**src/rtl/fifo_generator_1.sv**
```systemverilog
// Single-clock asymmetric FIFO: 256-byte store, 8-bit write side, 16-bit read side.
// The older byte of each pair lands in the upper half of the output word.
module fifo_generator_1 (
    input  logic        clk,
    input  logic        srst,
    input  logic [7:0]  din,
    input  logic        wr_en,
    input  logic        rd_en,
    output logic [15:0] dout,
    output logic        full,
    output logic        empty,
    output logic [9:0]  rd_data_count,
    output logic [8:0]  wr_data_count
);

    localparam int WR_WIDTH = 8;
    localparam int RD_WIDTH = 16;
    localparam int WR_DEPTH = 256;
    localparam int ADDR_W   = $clog2(WR_DEPTH);
    localparam int PTR_W    = ADDR_W + 1;

    logic [WR_WIDTH-1:0] mem_r [WR_DEPTH];

    logic [PTR_W-1:0]    wr_ptr_r;
    logic [PTR_W-1:0]    rd_ptr_r;
    logic [RD_WIDTH-1:0] dout_r;
    logic                full_r;
    logic                empty_r;
    logic [8:0]          wr_cnt_r;
    logic [9:0]          rd_cnt_r;

    logic                wr_acc_s;
    logic                rd_acc_s;
    logic [PTR_W-1:0]    wr_ptr_nxt_s;
    logic [PTR_W-1:0]    rd_ptr_nxt_s;
    logic [PTR_W-1:0]    occ_nxt_s;
    logic [ADDR_W-1:0]   rd_addr0_s;
    logic [ADDR_W-1:0]   rd_addr1_s;
    logic [RD_WIDTH-1:0] rd_word_s;

    // Accept decisions, next pointers and the occupancy they imply.
    always_comb begin
        wr_acc_s     = 1'b0;
        rd_acc_s     = 1'b0;
        wr_ptr_nxt_s = wr_ptr_r;
        rd_ptr_nxt_s = rd_ptr_r;

        if (wr_en && !full_r) begin
            wr_acc_s     = 1'b1;
            wr_ptr_nxt_s = wr_ptr_r + 9'd1;
        end else begin
            wr_acc_s     = 1'b0;
        end

        if (rd_en && !empty_r) begin
            rd_acc_s     = 1'b1;
            rd_ptr_nxt_s = rd_ptr_r + 9'd2;
        end else begin
            rd_acc_s     = 1'b0;
        end

        // The extra wrap bit keeps 256 (full) distinct from 0 (empty).
        occ_nxt_s = wr_ptr_nxt_s - rd_ptr_nxt_s;
    end

    // Assemble the outgoing word from the two oldest bytes.
    always_comb begin
        rd_addr0_s = rd_ptr_r[ADDR_W-1:0];
        rd_addr1_s = rd_ptr_r[ADDR_W-1:0] + 8'd1;
        rd_word_s  = {mem_r[rd_addr0_s], mem_r[rd_addr1_s]};
    end

    // Byte storage; contents need no reset since pointers define validity.
    always_ff @(posedge clk) begin
        if (srst && wr_acc_s) begin
            mem_r[wr_ptr_r[ADDR_W-1:0]] <= din;
        end
    end

    // Pointers, output word, flags and counts.
    always_ff @(posedge clk or negedge srst) begin
        if (!srst) begin
            wr_ptr_r <= 9'd0;
            rd_ptr_r <= 9'd0;
            dout_r   <= 16'h0000;
            full_r   <= 1'b0;
            empty_r  <= 1'b1;
            wr_cnt_r <= 9'd0;
            rd_cnt_r <= 10'd0;
        end else begin
            wr_ptr_r <= wr_ptr_nxt_s;
            rd_ptr_r <= rd_ptr_nxt_s;
            if (rd_acc_s) begin
                dout_r <= rd_word_s;
            end
            full_r   <= (occ_nxt_s == PTR_W'(WR_DEPTH));
            empty_r  <= (occ_nxt_s < 9'd2);
            wr_cnt_r <= occ_nxt_s;
            rd_cnt_r <= {2'b00, occ_nxt_s[8:1]};
        end
    end

    assign dout          = dout_r;
    assign full          = full_r;
    assign empty         = empty_r;
    assign wr_data_count = wr_cnt_r;
    assign rd_data_count = rd_cnt_r;

endmodule

```
**config.mk**
```make
export PLATFORM = asap7
export DESIGN_NAME = fifo_generator_1
export DESIGN_NICKNAME = d
export VERILOG_FILES = /design/src/rtl/fifo_generator_1.sv
export SDC_FILE = /design/constraint.sdc
export NUM_CORES = 2
export LEC_CHECK = 0
export BUFFER_PORTS_ARGS = -buffer_cell BUFx2_ASAP7_75t_R
export CORE_MARGIN = 1.2
export CORE_UTILIZATION = 50
export CORNER = TC
export CTS_CLUSTER_DIAMETER = 8
export DETAILED_ROUTE_END_ITERATION = 16
export PLACE_DENSITY_LB_ADDON = 0.1
export SLEW_MARGIN = 40
export SYNTH_ARGS = -nofsm -noshare
export SYNTH_HDL_FRONTEND = slang
export SYNTH_SLANG_ARGS = --single-unit
```
**constraint.sdc**
```tcl
# times in ps, capacitances in fF
create_clock -name clk -period 1650 [get_ports clk]
set_clock_uncertainty 20 [all_clocks]
set_input_delay 165 -clock clk [delete_from_list [all_inputs] [get_ports clk]]
set_output_delay 165 -clock clk [all_outputs]
set_load 10 [all_outputs]
```
# Yosys cells after proc, flatten, opt, wreduce, memory -nomap -nowiden
# Memories as Yosys holds them, arrays and structs flattened. A register that Yosys moved wholly into a read port is not among the register bits.
# Cells that the tools add are included.
dict set report word_totals {
  regBits 37
  latchBits 0
  ramBits 2048
  rom_bits 0
  in_bits 12
  out_inout_bits 37
  wordCells 26
  n_memories 1
}
# name depth width rd rd_ports_with_merged_regs write_ports line
set mem_list {}
lappend mem_list {mem_r 256 8 2 2 1 22} ;# logic [WR_WIDTH-1:0] mem_r [WR_DEPTH];
dict set report op_classes {
  add_sub_neg 4
  n_mul 0
  div 0
  n_lt_le_gt_ge 1
  eq_ne 1
  shift 0
  muxes 6
  bitwise 0
  reduce_logical 7
}
# op n
set op_table {}
lappend op_table {{9-bit two-way mux} 2}
lappend op_table {{9-bit by 1-bit adder with 9-bit output (second input constant)} 1}
lappend op_table {{9-bit by 2-bit adder with 9-bit output (second input constant)} 1}
lappend op_table {{9-bit equality test (second input constant)} 1}
lappend op_table {{9-bit by 2-bit less-than comparator with 1-bit output (second input constant)} 1}
lappend op_table {{9-bit subtractor} 1}
lappend op_table {{8-bit by 1-bit adder with 8-bit output (second input constant)} 1}
lappend op_table {{1-bit logical NOT} 4}
lappend op_table {{1-bit two-way mux} 4}
lappend op_table {{1-bit logical AND} 3}

# Logic depth before layout (Yosys ltp)
dict set report logic_depth {
  ltp_word 6
  depth_mapped 20
  mapped_depth_nobuf 16
}

# Worst setup path after synthesis
# OpenSTA, ideal clock, no wires.
dict set report synth_path {
  kind {input -> register}
  startpoint {input port wr_en}
  endpoint {register full_r (netlist: full)}
  setup_time_ps 21.7
  arrival_ps 642.2
  t_required_ps 1608.3
  slack_ps 966.1
  stages 17
  n_path_buf 2
  cell_sequence {AND2x2 -> BUFx2 -> AND3x1 -> BUFx2 -> XNOR2x2 -> FAx1 -> INVx1 -> FAx1 -> INVx1 -> AND5x1 -> AO21x1 -> OA33x2 -> OA33x2 -> AND2x2 -> XOR2x2 -> INVx4 -> AND4x2}
}
dict set report synth_between {
  elab_chain_cells 4
}
# element line
set synth_lines {}
lappend synth_lines {{start: declaration} 7} ;# input logic wr_en,
lappend synth_lines {{1-bit logical AND} 48} ;# if (wr_en && !full_r) begin
lappend synth_lines {{9-bit two-way mux} 48}
lappend synth_lines {{named net wr_ptr_nxt_s[2]} 34} ;# logic [PTR_W-1:0] wr_ptr_nxt_s;
lappend synth_lines {{9-bit subtractor} 63} ;# occ_nxt_s = wr_ptr_nxt_s - rd_ptr_nxt_s;
lappend synth_lines {{named net occ_nxt_s[8]} 36} ;# logic [PTR_W-1:0] occ_nxt_s;
lappend synth_lines {{9-bit equality test} 96} ;# full_r <= (occ_nxt_s == PTR_W'(WR_DEPTH));
lappend synth_lines {{end signal: assignment} 96}
lappend synth_lines {{end: declaration} 27} ;# logic full_r;
# The timed path passes the listed nets, and every way through them passes these cells.

==> summary.txt <==
STA
  – Tcrit/Tclk final: 0.4699
  – Peak Freq: 1290 MHz
  – Slew margin rel.: 0.3727
  – RSZ-0062 raised after global routing: no
  – # setup viols final: 0
  – Least-Margin Pin Slew: 200.7 ps
  – Setup TNS: 0 ps
  – Final min period: 775.3 ps
  – Pins over their slew limit: 0
  – Final Hold Vio Count: 0

Logic synthesis
  – Synthesized area per cell: 0.1229 um^2
  – Post-synth ARST share: 0.02056
  – Share of the synthesized area in the top cell type: 0.4170
  – Ranking of synthesized cells by area: DFFHQNx1 42%, AO21x1 13%, NOR2x1 13%
  – Synth cell types: 40
  – Mapped Area: 1432 um^2
  – Cell with the most instances after synthesis: AO21x1
  – Warnings from Yosys: 1
  – Post-Synthesis Cells: 11.65k
  – Seq cells post-synth: 2091
  – Cell taking the most area after synthesis: DFFHQNx1
  – Top FF cell, synth: DFFHQNx1
  – Seq/Total Area, Yosys: 0.4284
  – Top cells by count, synth: 2102 x AO21x1, 2048 x DFFHQNx1, 2047 x NOR2x1, 1045 x BUFx2, 1019 x NAND2x1

Routing
  – Routed vias/inst: 8.295
  – Pre-antenna DRT Iters: 7
  – Initial DRC Count: 2331
  – Routed Antenna Nets: 0
  – Drt total wl: 34760 um
  – DR DRC count: 0
  – Wirelength per Cell: 2.968 um
  – DR vias: 97.15k

Global routing
  – Vias in the first global route: 82.94k
  – All-Layer GR Usage: 0.1276
  – Overflow after GRT: 0
  – Largest net degree at the start of global routing: 142
  – First-pass GRT wire length: 50380 um

Hold path
  – Hold Crit Class: reg2reg
  – Worst hold path depth: 2
  – Hold path startpoint: mem_r[242][6]
  – WHS Endpoint: mem_r[242][6]

Setup path
  – Reg2reg start: rd_ptr_r[1]
  – R2R Setup Slk: 875 ps
  – CP max FO: 50
  – WP data arrival: 863 ps
  – Req. time, crit path: 1738 ps
  – Worst setup path category: reg2reg
  – Worst reg2reg path endpoint: dout[11]
  – Setup crit end kind: flop
  – Worst path cell trace: BUFx3 > BUFx3 > BUFx16f > BUFx16f > BUFx6f > BUFx16f > BUFx24 > NAND2x1 > OA211x2 > OR3x1 > AND3x1 > OR4x1 > AO33x2 > AO221x1 > AO21x1
  – CP dominant cell by count: BUFx16f
  – Worst path slowest cell: DFFASRHQNx1
  – CP peak stage delay: 123 ps
  – CP startpoint kind: flop
  – Reg2reg path depth: 15

Place
  – Detailed Place HPWL: 20790 um
  – Port bufs: 46
  – Placer's final routability congestion estimate: 0.5808

Clock tree
  – H-Tree Depth: 4
  – CTS tree: done
  – Number of buffers inserted by hold repair at cts: 0
  – Post-cts sizing count: 0
  – CTS Buffer Depth: 4
  – Clk Latency, worst-skew pair: 124 ps
  – Reg clk slew, reported paths: 15 ps
  – Sink Count: 2091
  – TritonCTS buffer count: 147
  – Post-CTS Setup Inserts: 0
  – Root buffer cell: BUFx16f

Power
  – Max VDD drop: 2.522 mV
  – Power Density: 4390 nW/um^2
  – Leakage: 1383 nW

Layout
  – Ant. Diodes: 0
  – Synthesis-to-finish area growth: 5.532%
  – Nets: 11.02k
  – Layout cell share with drive strength beyond 1: 0.1812
  – Fin util: 0.5315

Die
  – Initial cell density of the core: 0.5037
  – # rows: 197
  – Die height: 55.92 um
  – Die ar.: 3127 um^2
  – Core ar.: 2844 um^2
  – Io pins: 49
  – Die width: 55.92 um

Run
  – Max-cap viol count: 0

Outcome
  – Status: finished, final reports clean
cell type report:
class | count | area, um^2
multi-input combinational | 7442 | 692.8
tap | 593 | 17.29
inverter | 1018 | 44.76
timing repair buffer | 257 | 53.28
tie | 45 | 1.968
clock inverter | 64 | 13.47
fill | 14119 | 1332
sequential | 2091 | 613.5
clock buffer | 201 | 74.33
cell usage in the layout, fill, tap and decap left out, drive strengths merged, types with 2 or more instances in the layout:
cell and instances:
OA22 3, AOI21 2, NAND2 1019, OA211 985
OR2 51, OA33 2, MAJ 2, NOR2 2047
FA 2, XNOR2 17, DFFASRHQN 43, AO21 2102
DFFHQN 2048, AND2 175, AOI211 2, AO221 28
AND3 278, OAI21 64, AO31 2, AND4 7
TIELO 2, BUF 458, OA31 5, OR4 87
NOR3 3, INV 1051, AO32 4, TIEHI 43
OR3 309, AO33 20, OA21 220, XOR2 3
CKINVDC 31
state kept, by name, summed over array words and instances (netlist names):
name and count:
dout 16, empty 1, full 1, mem_r 2048
rd_data_count 1, rd_ptr_r 8, wr_data_count 8, wr_ptr_r 8
worst max path at each step:
stage                            from  endpoint  slack (ps)  cells past startpoint
after floorplan                 wr_en      full         966                     17
after global placement          wr_en      full         803                     17
after detailed placement        wr_en      full         808                     17
after CTS                 rd_ptr_r[1]  dout[11]         877                     11
after global routing      rd_ptr_r[1]  dout[11]         853                     15
final                     rd_ptr_r[1]  dout[11]         875                     15
critical path: cells and delay by family (launching register included):
| kind | cells | cell delay [ps] |
|---|---|---|
| compound gates | 4 | 144 |
| simple gates | 4 | 105 |
| buf+inv | 7 | 309 |
| flops | 1 | 123 |
cells by family (layout without fill, tap and decap cells):
logic type | Yosys count | after routing | synth area share
adders and majority gates | 4 | 4 | 0.0004683
DFF | 2091 | 2091 | 0.4284
AOI/OAI and AO/OA | 3441 | 3441 | 0.2370
buffers and inverters | 2119 | 1540 | 0.08782
xor gates and xnor gates | 20 | 20 | 0.002240
other | 2 | 45 | 0.00006108
and+or+nand+nor | 3977 | 3977 | 0.2441
report_power, final:
group          internal (mW)  switching, mW
combinational           1.34           1.32
clock                   1.04          0.617
sequential              2.08          0.240
total                   4.46           2.17
metrics by stage:
step | hold slack (ps) | instances | cell area [um^2] | total power, mW | setup slack, ps
2_1_floorplan | 43.34 | 11697 | 1434 | 4.514 | 966.1
3_3_place_gp | 44.52 | 11318 | 1384 | 4.844 | 802.6
3_5_place_dp | 44.58 | 11366 | 1400 | 4.921 | 808.3
4_1_cts | 37.57 | 11631 | 1488 | 6.545 | 876.8
5_1_grt | 42.62 | 11711 | 1511 | 6.807 | 853.0
6_report | 45.21 | 11711 | 1511 | 6.635 | 874.7
per-layer routing:
metal | global-route usage | share of wire | routed length, um
M6 | 0 | 0.000029 | 1
M4 | 0.02668 | 0.093 | 3231
M2 | 0.3166 | 0.41 | 14320
M7 | 0 | 0.000029 | 1
M5 | 0.01563 | 0.017 | 588
M3 | 0.2613 | 0.48 | 16620
No activity file was read; power rests on OpenSTA's default activity.
